### config.mk
export PLATFORM = asap7
export DESIGN_NAME = ex_mem_stage
export DESIGN_NICKNAME = d
export VERILOG_FILES = /design/src/rtl/ex_mem_stage.sv
export SDC_FILE = /design/constraint.sdc
export NUM_CORES = 1
export LEC_CHECK = 0
export ABC_AREA = 1
export BUFFER_PORTS_ARGS = -buffer_cell BUFx2_ASAP7_75t_R
export CORE_AREA = 2.5 2.5 10.6 10.8
export CORNER = WC
export CTS_CLUSTER_SIZE = 25
export DETAILED_ROUTE_END_ITERATION = 8
export DIE_AREA = 0 0 13.1 13.3
export GPL_TIMING_DRIVEN = 0
export PLACE_DENSITY = 0.88
export SYNTH_ARGS = -nofsm -noshare
export SYNTH_HDL_FRONTEND = slang
export SYNTH_SLANG_ARGS = --single-unit
### constraint.sdc
# times in ps, capacitances in fF
create_clock -name clk -period 194 [get_ports clk]
set_clock_uncertainty 5 [all_clocks]
set_input_delay 9.7 -clock clk [delete_from_list [all_inputs] [get_ports clk]]
set_output_delay 9.7 -clock clk [all_outputs]
set_load 1 [all_outputs]
### src/rtl/ex_mem_stage.sv
// ex_mem_stage: execute-to-memory pipeline register of the 16-bit processor.
// Captures the ALU result, store data and memory/write-back control. Owns the
// 3-bit condition code register (bit0 Z, bit1 C, bit2 N) and drives the
// forwarding tap back to execute.
// Optional feature: define CCR_SAVE_EN to add a CCR shadow register with
// ccr_save / ccr_restore controls.
module ex_mem_stage (
    input  logic        clk,
    input  logic        rst,
    input  logic        stall,
    input  logic        flush,
    input  logic        in_valid,
    input  logic [2:0]  alu_control,
    input  logic [15:0] alu_out,
    input  logic        alu_carry,
    input  logic [15:0] store_data,
    input  logic [2:0]  rdst,
    input  logic        mem_read,
    input  logic        mem_write,
    input  logic        reg_write,
`ifdef CCR_SAVE_EN
    input  logic        ccr_save,
    input  logic        ccr_restore,
`endif
    output logic        out_valid,
    output logic [15:0] out_alu_result,
    output logic [15:0] out_store_data,
    output logic [2:0]  out_rdst,
    output logic        out_mem_read,
    output logic        out_mem_write,
    output logic        out_reg_write,
    output logic [2:0]  ccr,
    output logic        fwd_en,
    output logic [2:0]  fwd_rdst,
    output logic [15:0] fwd_value
);

    localparam logic [2:0] OP_ADD = 3'b011;
    localparam logic [2:0] OP_NOT = 3'b100;

    logic        valid_reg;
    logic [15:0] result_reg;
    logic [15:0] store_reg;
    logic [2:0]  rdst_reg;
    logic        mem_read_reg;
    logic        mem_write_reg;
    logic        reg_write_reg;
    logic [2:0]  ccr_reg;
    logic [2:0]  ccr_next;
    logic        flag_z;
    logic        flag_n;

    // Flags come straight from the ALU result; carry is supplied by the ALU.
    assign flag_z = (alu_out == 16'h0000);
    assign flag_n = alu_out[15];

    // Pipeline register: reset and flush both leave a bubble, stall holds.
    always_ff @(posedge clk) begin
        if (rst || flush) begin
            valid_reg     <= 1'b0;
            result_reg    <= 16'h0000;
            store_reg     <= 16'h0000;
            rdst_reg      <= 3'b000;
            mem_read_reg  <= 1'b0;
            mem_write_reg <= 1'b0;
            reg_write_reg <= 1'b0;
        end else if (!stall) begin
            valid_reg     <= in_valid;
            result_reg    <= alu_out;
            store_reg     <= store_data;
            rdst_reg      <= rdst;
            mem_read_reg  <= mem_read & in_valid;
            mem_write_reg <= mem_write & in_valid;
            reg_write_reg <= reg_write & in_valid;
        end
    end

`ifdef CCR_SAVE_EN
    logic [2:0] shadow_reg;
    logic [2:0] shadow_next;
`endif

    // Next CCR value for a capture edge; restore overrides a flag update.
    always_comb begin
        ccr_next = ccr_reg;
        if (in_valid) begin
            case (alu_control)
                OP_ADD:  ccr_next = {flag_n, alu_carry, flag_z};
                OP_NOT:  ccr_next = {flag_n, ccr_reg[1], flag_z};
                default: ccr_next = ccr_reg;
            endcase
        end
`ifdef CCR_SAVE_EN
        if (ccr_restore) begin
            ccr_next = shadow_reg;
        end
`endif
    end

`ifdef CCR_SAVE_EN
    // Shadow takes the pre-edge CCR so save+restore together swaps the two.
    always_comb begin
        shadow_next = ccr_save ? ccr_reg : shadow_reg;
    end

    // Shadow register: cleared by reset, untouched on flush or stall edges.
    always_ff @(posedge clk) begin
        if (rst) begin
            shadow_reg <= 3'b000;
        end else if (!flush && !stall) begin
            shadow_reg <= shadow_next;
        end
    end
`endif

    // CCR: a flushed instruction must not touch the flags, stall holds them.
    always_ff @(posedge clk) begin
        if (rst) begin
            ccr_reg <= 3'b000;
        end else if (!flush && !stall) begin
            ccr_reg <= ccr_next;
        end
    end

    assign out_valid      = valid_reg;
    assign out_alu_result = result_reg;
    assign out_store_data = store_reg;
    assign out_rdst       = rdst_reg;
    assign out_mem_read   = mem_read_reg;
    assign out_mem_write  = mem_write_reg;
    assign out_reg_write  = reg_write_reg;
    assign ccr            = ccr_reg;

    // Loads are not forwardable here: their data only exists after memory.
    assign fwd_en    = valid_reg & reg_write_reg & ~mem_read_reg;
    assign fwd_rdst  = rdst_reg;
    assign fwd_value = result_reg;

endmodule
======== After elaboration in Yosys (flattened, before gate mapping) ========
Index checks and enable logic that the tools add are counted.
storage, ports and cells
  flip-flop bits (word level) ............. 42
  word-level logic and storage cells ...... 27
  output and inout port bits .............. 62
operators by class
  equality and inequality tests ........... 2
  bitwise gates (word level) .............. 7
  reductions and logical operators ........ 8
  mux-type cells .......................... 1
operator list
  operator              count
  $logic_not A16 Y1     1
  $pmux W3 S2           1
  $and A1 B1 Y1         5
  $reduce_and A4 Y1     1
  $eq A3 B2 Y1 const B  1
  $eq A3 B3 Y1 const B  1
  $reduce_and A3 Y1     1
  $logic_not A1 Y1      2
  $not A1 Y1            2
  $reduce_bool A2 Y1    1
  $logic_and A1 B1 Y1   1
  $logic_or A1 B1 Y1    1

======== Depth between registers and ports, before layout ========
Gate-level depths: netlist of run 1.
  depth in word-level cells ............... 3
  mapped depth ............................ 6
  depth with buffers taken out ............ 6

======== Worst setup path before layout of run 1 ========
No wires, ideal clock.
  path kind ............................... register -> register
  start point ............................. register, netlist name out_mem_read
  end point ............................... register mem_read_reg, in the netlist out_mem_read
  data required time ...................... 161.0 ps
  library setup time ...................... 28.0 ps
  data arrival time ....................... 161.3 ps
  slack ................................... -0.3 ps
  path buffers ............................ 0
  stages on the path, launching flop included .. 4
  period minus slack after synthesis ...... 194.3 ps
  cells stage by stage .................... DFFHQNx1 > INVx1 > AO22x1 > AND2x2
RTL lines
  what                    line  RTL
  end signal: assignment  72    mem_read_reg <= mem_read & in_valid;
  end: declaration        45    logic mem_read_reg;

======== Final worst setup path of run 1 ========
  start point ............................. register reg_write_reg, in the netlist out_reg_write
  end point ............................... output port fwd_en
between the ends
  longest elaborated chain between the ends .. 2
RTL lines
  what                        line  RTL
  start: declaration          47    logic reg_write_reg;
  start signal: assignment    74    reg_write_reg <= reg_write & in_valid;
  $and A1 B1 Y1 (2 in a row)  135   assign fwd_en = valid_reg & reg_write_reg & ~mem_read_reg;
  end: declaration            33    output logic fwd_en,
No other way between the ends.

==> results of run 1 <==
[final timing paths]
path / from / endpoint
worst max-delay path: out_reg_write / fwd_en
worst min-delay path: alu_control[1] / ccr[0]
worst max register to register: out_reg_write / out_reg_write
worst min register to register: fwd_value[9] / fwd_value[9]
[what timing repair did]
item | in CTS | in global routing
gates resized for setup | 115 | 40
setup buffers | 34 | 21
hold buffers | 80 | 8
hold endpoints to repair | 42 | 8
setup endpoints to repair | 64 | 81
pin swaps | 2 | 5
[synthesized netlist by cell type, types with 3 or more instances]
master,instances,share of area
AND2x2,4,0.012
DFFHQNx1,42,0.43
BUFx5,3,0.012
AO22x1,3,0.014
AOI21x1,4,0.016
NAND2x1,8,0.025
BUFx2,22,0.056
NOR2x1,13,0.040
OA21x2,72,0.26
INVx1,44,0.068
[metrics by stage]
step / power, W / utilization / instances / setup WS (ps) / TNS, ps
after floorplan: 0.000267 / - / 228 / 1.89 / 0
after global routing: 0.000467 / 0.797 / 540 / -100 / -4228
after CTS: 0.000446 / 0.762 / 518 / -83.3 / -3238
after detailed placement: 0.000301 / 0.583 / 396 / -41.3 / -1224
after global placement: 0.000300 / 0.583 / 396 / -41.0 / -1182
final: 0.000454 / 0.797 / 540 / -83.0 / -3394
[power breakdown]
group	internal (W)	switching, W
sequential	0.000209	0.00000305
clock	0.0000488	0.0000644
combinational	0.0000814	0.0000468
[worst max-delay path: cells and delay by family, from the launching register on]
kind	cells	cell delay (ps)
DFF	1	89
buffers and inverters	2	52
and+or+nand+nor	1	40
[kinds of logic after synthesis]
group,Yosys count,synth area share
AND/OR/NAND/NOR,31,0.107
flip-flops,42,0.431
AO/OA/AOI/OAI,79,0.289
buffers and inverters,76,0.173
[final cells by class]
class | count | area, um2
inverters | 46 | 2.32
flip-flops and latches | 42 | 12.2
well taps | 60 | 1.75
repair buffers | 244 | 20.5
fillers | 288 | 13.3
clock buffers | 8 | 0.758
plain buffers | 30 | 3.13
multi-input cells | 110 | 11.3
[layer usage]
layer / vias up / GRT usage / part of all wire
M7: - / 0 / 0
M6: 0 / 0 / 0
M2: 1478 / 0.108 / 0.31
M5: 0 / 0.0305 / 0.084
M4: 69 / 0.0428 / 0.11
M3: 182 / 0.151 / 0.49
M1: 1194 / - / -
[placed cells by master, fill, tap and decap left out, types with 2 or more instances in the layout]
| cell type | netlist | layout |
|---|---|---|
| BUFx2 | 22 | 158 |
| BUFx3 | 1 | 93 |
| OA21x2 | 72 | 72 |
| DFFHQNx1 | 42 | 42 |
| INVx1 | 44 | 25 |
| BUFx6f | 2 | 24 |
| INVx2 | 2 | 21 |
| NOR2x1 | 13 | 13 |
| NAND2x1 | 8 | 8 |
| AOI21x1 | 4 | 4 |
| AND2x2 | 4 | 4 |
| BUFx5 | 3 | 3 |
| NOR2x2 | 2 | 2 |
| BUFx12f | 2 | 2 |
| NAND3x1 | 2 | 2 |
| AO22x1 | 3 | 2 |
==> flow_summary_export.csv, run 1 <==
group,metric,value,unit
status,status,"complete, but fails checks",
status,violations,"setup timing",
drt,drt-wirelength-per-cell,1.91,um
cts,insertion_delay,81,ps
drt,firstDrtPassIters,4,
cts,cts_htree_levels,2,
cts,cts_root_buf,"BUFx2",
floorplanning,fp.coreArea,65.2,um2
logic_synthesis,synthFlopType,"DFFHQNx1",
cts,cts_tree,"built",
sta,holdWs,5.71,ps
drt,wl,1.03,mm
setup_path,start_kind,"flop",
sta,slew_headroom,0.795,
global_route,grt_max_degree,13,
setup_path,required,179,ps
place,gp_congestion,0.509,
setup_path,cp_slowest_cell,"DFFHQNx1",
logic_synthesis,yosysSeqAreaShare,0.431,
place,placement.io_buffers,108,
setup_path,worstSetupPathType,"reg2out",
drt,ant_nets,0,
power_and_ir_drop,leakagePower,910,nW
drt,num_vias,2923,
sta,max_freq,3.61,GHz
global_route,grt_use_total,0.0684,
setup_path,crit_path_end_kind,"output pin",
place,hpwl,658,um
run,maxCapViolations,0,
drt,via_per_inst,5.41,
sta,worst_pin_slew,65.6,ps
global_route,grt_pass1_vias,2995,
cells_and_area,final_cell_area,51.9,um2
logic_synthesis,netlist_instances,228,
floorplanning,fp.dieW,13.1,um
logic_synthesis,ys_types,18,
setup_path,r2r_slack,-56,ps
floorplanning,start_util,0.436,
floorplanning,die_h,13.3,um
logic_synthesis,synth_seq_cells,42,
power_and_ir_drop,peakVddDrop,3230,uV
cts,numClockSinks,42,
sta,period_needed,277,ps
floorplanning,io_pins,109,
sta,drv_slew,0,
logic_synthesis,yosysWarnings,1,
cts,clkSlewWorstSetupHoldPaths,59,ps
logic_synthesis,syn_area,28.4,um2
drt,wl_m2,316,um
floorplanning,die_area,174,um2
setup_path,cp_max_fo,2,
logic_synthesis,ys_async_sr_fraction,0,
drt,wl_m4,118,um
setup_path,worstPathArrival,262,ps
sta,fin_crit_sh,1.43,
sta,finalSetupViolations,77,
drt,drtIter0Drc,33,
global_route,grt_overflow_total,0,
logic_synthesis,syn-num-nets,275,
cts,cts_buffers,5,
cells_and_area,area_growth,82.9,%
sta,setup_slack,-83.0,ps
floorplanning,rows,30,
setup_path,cpPeakStageDelay,89,ps
sta,rsz0062_at_grt,"yes",
logic_synthesis,avgSynthCellArea,0.125,um2
hold_path,holdPathStages,6,
global_route,grt_pass1_wl,1.50,mm
setup_path,crit_chain,"INVx1, AND3x1, BUFx3",
power_and_ir_drop,pwr_density_cell,8750,mW/mm2
sta,finalHoldViolCount,0,
cts,cts_buffer_depth,2,
cells_and_area,antennaDiodeCount,0,
cells_and_area,fin_nets,526,
drt,post-route-drc-count,0,
drt,dr_wl_m3,507,um
cells_and_area,drive_gt1_frac,0.798,
place,place_area,38.0,um2
setup_path,r2r_cells,5,
hold_path,hold_path.class,"in2reg",
Power figures use the tool's default switching activity.
==> run 2, diff against run 1 <==
--- a/config.mk
+++ b/config.mk
@@ -7,11 +7,11 @@
 export LEC_CHECK = 0
 export ABC_AREA = 1
 export BUFFER_PORTS_ARGS = -buffer_cell BUFx2_ASAP7_75t_R
-export CORE_AREA = 2.5 2.5 10.6 10.8
+export CORE_AREA = 2.5 2.5 10.8 11
 export CORNER = WC
 export CTS_CLUSTER_SIZE = 25
 export DETAILED_ROUTE_END_ITERATION = 8
-export DIE_AREA = 0 0 13.1 13.3
+export DIE_AREA = 0 0 13.3 13.5
 export GPL_TIMING_DRIVEN = 0
 export PLACE_DENSITY = 0.88
 export SYNTH_ARGS = -nofsm -noshare
==> constraint.sdc (replaced) <==
# times in ps, capacitances in fF
create_clock -name clk -period 235 [get_ports clk]
set_clock_uncertainty 5 [all_clocks]
set_input_delay 11.75 -clock clk [delete_from_list [all_inputs] [get_ports clk]]
set_output_delay 11.75 -clock clk [all_outputs]
set_load 1 [all_outputs]
==> flow_summary_export.csv, run 2 (same netlist as run 1, synthesis figures left out) <==
group,metric,value,unit
status,status,"complete, but fails checks",
status,violations,"setup timing",
global_route,grt_pass1_wl,1.51,mm
cts,insertion_delay,80,ps
power_and_ir_drop,p_int,0.000277,W
floorplanning,start_util,0.424,
power_and_ir_drop,leakagePower,879,nW
power_and_ir_drop,pwr-share-clk,0.249,
sta,finalHoldViolCount,0,
setup_path,crit_path_end_kind,"output pin",
power_and_ir_drop,peakVddDrop,2260,uV
floorplanning,fp.dieW,13.3,um
drt,via_per_inst,5.54,
cts,clkSlewWorstSetupHoldPaths,59,ps
hold_path,hold_path.class,"in2reg",
sta,setup_slack,-43.7,ps
drt,ant_nets,0,
cells_and_area,nFillCells,286,
sta,finalSetupViolations,51,
cells_and_area,drive_gt1_frac,0.797,
sta,fin_crit_sh,1.19,
cells_and_area,final_cell_mix,"182 x BUFx2, 72 x OA21x2, 65 x BUFx3",
power_and_ir_drop,power.total,0.000370,W
cts,cts_buffer_depth,2,
floorplanning,fp.coreArea,66.9,um2
cts,cts_tree,"built",
drt,num_vias,2956,
sta,worst_pin_slew,72.2,ps
sta,rsz0062_at_grt,"yes",
drt,firstDrtPassIters,4,
cts,cts_buffers,5,
sta,slew_headroom,0.775,
drt,drt-wirelength-per-cell,2.04,um
global_route,grt_pass1_vias,2841,
floorplanning,die_area,180,um2
setup_path,cp_max_fo,2,
power_and_ir_drop,switching_share,0.251,
power_and_ir_drop,pwr_density_cell,7270,mW/mm2
floorplanning,die_h,13.5,um
sta,drv_slew,0,
cells_and_area,antennaDiodeCount,0,
cells_and_area,fin_nets,520,
power_and_ir_drop,combPwrFrac,0.278,
cells_and_area,final_util,0.761,
power_and_ir_drop,power_switching,0.0000929,W
sta,period_needed,279,ps
global_route,grt_max_degree,13,
cells_and_area,layout_commonest_cell,"BUFx2",
sta,max_freq,3.59,GHz
floorplanning,rows,30,
setup_path,worstSetupPathType,"reg2out",
drt,drtIter0Drc,22,
place,gp_congestion,0.503,
place,placement.io_buffers,108,
drt,post-route-drc-count,0,
cts,numClockSinks,42,
run,maxCapViolations,0,
place,hpwl,671,um
setup_path,start_kind,"flop",
setup_path,worstPathArrival,262,ps
place,dp_cells,396,
global_route,grt_overflow_total,0,
setup_path,required,218,ps
cells_and_area,fin_cells,534,
power_and_ir_drop,seq_power_share,0.473,
sta,tns,-698,ps
cts,cts_root_buf,"BUFx2",
floorplanning,io_pins,109,
cts,cts_htree_levels,2,
drt,wl,1.09,mm
cells_and_area,area_growth,79.5,%
global_route,grt_use_total,0.0672,
place,place_ws,-4.07,ps
## run 2: cell count changes in the layout (fill, tap and decap cells not counted)
cell / delta
INVx1: -2
BUFx2: +24
INVx2: +2
AO22x1: +1
AO22x2: -1
BUFx6f: -2
BUFx3: -28
## run 2: area by class of cell
cell class	count	area (um2)	share of cell area
clock buffer	8	0.758	0.0149
inverter	46	2.35	0.0461
timing repair buffer	238	19.5	0.382
buffer	30	3.13	0.0615
multi-input combinational	110	11.2	0.221
tap	60	1.75	0.0343
sequential	42	12.2	0.240
## run 2: worst max-delay path, cell delays in order, from the launching register on
cell and delay, ps:
DFFHQNx1 91, INVx1 24, AND3x1 39, BUFx3 27
## run 2: routing by layer
metal	up-vias	GRT usage	wire length (um)
M1	1182	-	-
M2	1511	0.105	332
M3	190	0.154	570
M4	73	0.0396	113
M5	0	0.0262	71
M6	0	0	0
M7	-	0	0
## run 2: path summary, 6_finish.rpt
kind,startpoint,endpoint,slack [ps],cells after the start
worst min register to register,fwd_value[8],fwd_value[8],100,2
worst max register to register,ccr[1],ccr[1],-0.7,5
worst max-delay path,out_valid,fwd_en,-44,3
worst min-delay path,alu_out[11],fwd_value[11],6,4
## run 2: per-stage QoR
step / hold WS [ps] / cell area, um2
final: 6.44 / 50.9
after global routing: 1.73 / 50.9
after CTS: 0.0128 / 48.6
after detailed placement: 38.9 / 38.0
after global placement: 38.3 / 38.0
after floorplan: -1.93 / 28.4
## run 2: power groups by stage
stage | sequential (W) | combinational [W] | clock (W)
floorplan | 0.000181 | 0.0000395 | 0
global placement | 0.000181 | 0.0000668 | 0
detailed placement | 0.000182 | 0.0000676 | 0
CTS | 0.000175 | 0.0000957 | 0.0000932
global route | 0.000176 | 0.000108 | 0.0000973
finish | 0.000175 | 0.000103 | 0.0000922
## run 2: timing repair
action	4_1_cts	5_1_grt
resized for setup	113	11
hold buffers	66	14
cloned	0	0
hold endpoints to repair	42	14
setup endpoints to repair	62	62
pin swaps	0	0
setup buffers	34	16
==> run 3, diff against run 2 <==
==> constraint.sdc (replaced) <==
# times in ps, capacitances in fF
create_clock -name clk -period 235 [get_ports clk]
set_clock_uncertainty 5 [all_clocks]
set_input_delay 0 -clock clk [delete_from_list [all_inputs] [get_ports clk]]
set_output_delay 0 -clock clk [all_outputs]
set_load 1 [all_outputs]
==> flow_summary_export.csv, run 3 (same netlist as run 1, synthesis figures left out) <==
group,metric,value,unit
status,status,"complete, but fails checks",
status,violations,"setup timing",
floorplanning,io_pins,109,
cells_and_area,final_cell_mix,"193 x BUFx2, 72 x OA21x2, 56 x BUFx3",
setup_path,rr_endpoint,"out_valid",
sta,max_freq,3.71,GHz
global_route,grt_pass1_wl,1.42,mm
setup_path,required,230,ps
drt,wl_m4,120,um
floorplanning,fp.dieW,13.3,um
place,hpwl,671,um
global_route,grt_max_degree,13,
power_and_ir_drop,switching_share,0.250,
sta,fin_crit_sh,1.15,
cells_and_area,fin_cells,518,
cells_and_area,register_area,12.2,um2
power_and_ir_drop,leakagePower,766,nW
place,gp_congestion,0.503,
sta,tns,-85.6,ps
floorplanning,die_area,180,um2
place,placement.io_buffers,108,
place,place_area,38.0,um2
drt,wl,995,um
hold_path,holdPathStages,5,
drt,dr_wl_m3,484,um
cts,insertion_delay,80,ps
place,dp_cells,396,
setup_path,crit_path_end_kind,"output pin",
floorplanning,rows,30,
drt,ant_nets,0,
cts,cts_buffer_depth,2,
floorplanning,fp.coreArea,66.9,um2
power_and_ir_drop,pwr-share-clk,0.254,
cells_and_area,antennaDiodeCount,0,
cells_and_area,nFillCells,309,
cts,numClockSinks,42,
setup_path,r2r_cells,5,
power_and_ir_drop,power_switching,0.0000906,W
cells_and_area,layout_commonest_cell,"BUFx2",
sta,drv_slew,0,
setup_path,timing.rr.start,"out_valid",
drt,post-route-drc-count,0,
cts,cts_root_buf,"BUFx2",
cts,cts_tree,"built",
sta,rsz0062_at_grt,"yes",
sta,finalSetupViolations,4,
cells_and_area,area_growth,70.3,%
cells_and_area,drive_gt1_frac,0.790,
drt,top_layer_used,"M5",
power_and_ir_drop,peakVddDrop,2630,uV
power_and_ir_drop,seq_power_share,0.484,
cells_and_area,final_cell_area,48.3,um2
drt,wl_m2,314,um
sta,worst_pin_slew,69.3,ps
global_route,grt_pass1_vias,2780,
drt,num_vias,2829,
hold_path,hold_path.class,"in2reg",
sta,slew_headroom,0.783,
power_and_ir_drop,power.total,0.000362,W
hold_path,hold_path_end,"ccr[2]",
hold_path,hold_path.startpoint,"rst",
drt,drtIter0Drc,23,
setup_path,start_kind,"flop",
sta,period_needed,270,ps
drt,via_per_inst,5.46,
global_route,grt_use_total,0.0620,
setup_path,worstSetupPathType,"reg2out",
drt,firstDrtPassIters,4,
cells_and_area,multiInputGateArea,11.2,um2
power_and_ir_drop,combPwrFrac,0.263,
setup_path,r2r_slack,-11,ps
cts,clkSlewWorstSetupHoldPaths,58,ps
floorplanning,start_util,0.424,
power_and_ir_drop,pwr_density_cell,7490,mW/mm2
power_and_ir_drop,p_int,0.000271,W
run,maxCapViolations,0,
sta,finalHoldViolCount,0,
global_route,grt_overflow_total,0,
drt,drt-wirelength-per-cell,1.92,um
cts,cts_buffers,5,
setup_path,cp_max_fo,3,
setup_path,worstPathArrival,265,ps
cts,cts_htree_levels,2,
cells_and_area,fin_nets,504,
sta,setup_slack,-34.6,ps
floorplanning,die_h,13.5,um
run 3: cell type report:
type | instances | share of cell area
buffer | 12 | 0.0323
clock buffer | 8 | 0.0157
inverter | 46 | 0.0486
multi-input combinational | 110 | 0.233
sequential | 42 | 0.253
tap | 60 | 0.0362
timing repair buffer | 240 | 0.381
run 3: per-layer routing:
metal | global-route usage | up-vias
M1 | - | 1150
M6 | 0 | 0
M2 | 0.103 | 1430
M5 | 0.0285 | 0
M4 | 0.0442 | 70
M3 | 0.128 | 179
M7 | 0 | -
run 3: worst max-delay path: stages (launching register included):
cell      delay (ps)
DFFHQNx1          94
INVx2             24
AND3x1            39
BUFx3             27
run 3: through the flow:
stage	utilization	setup slack, ps	hold WS (ps)
finish	0.722	-34.6	6.98
global route	0.722	-47.3	3.84
CTS	0.684	-34.8	1.12
detailed placement	0.568	7.68	27.2
global placement	0.568	8.78	26.5
floorplan	-	40.7	-13.7
run 3: worst max-delay path by stage:
| stage | from | end | slack (ps) |
|---|---|---|---|
| floorplan | out_mem_read | out_mem_read | 41 |
| global placement | rst | out_store_data[8] | 9 |
| detailed placement | rst | out_store_data[4] | 8 |
| CTS | out_valid | fwd_en | -35 |
| global route | out_reg_write | fwd_en | -47 |
| finish | out_reg_write | fwd_en | -35 |
run 3: power groups by stage:
| stage | Clock (W) | Sequential, W | Combinational, W |
|---|---|---|---|
| after CTS | 0.0000932 | 0.000175 | 0.0000874 |
| after detailed placement | 0 | 0.000182 | 0.0000676 |
| after floorplan | 0 | 0.000181 | 0.0000395 |
| after global placement | 0 | 0.000181 | 0.0000668 |
| final | 0.0000919 | 0.000175 | 0.0000951 |
| after global routing | 0.0000972 | 0.000176 | 0.0000996 |
run 3: timing repair:
item	in CTS	in global routing
hold endpoints to repair	42	0
setup buffers	17	23
gates resized for setup	21	59
hold buffers	92	0
endpoints found under the setup margin	27	59
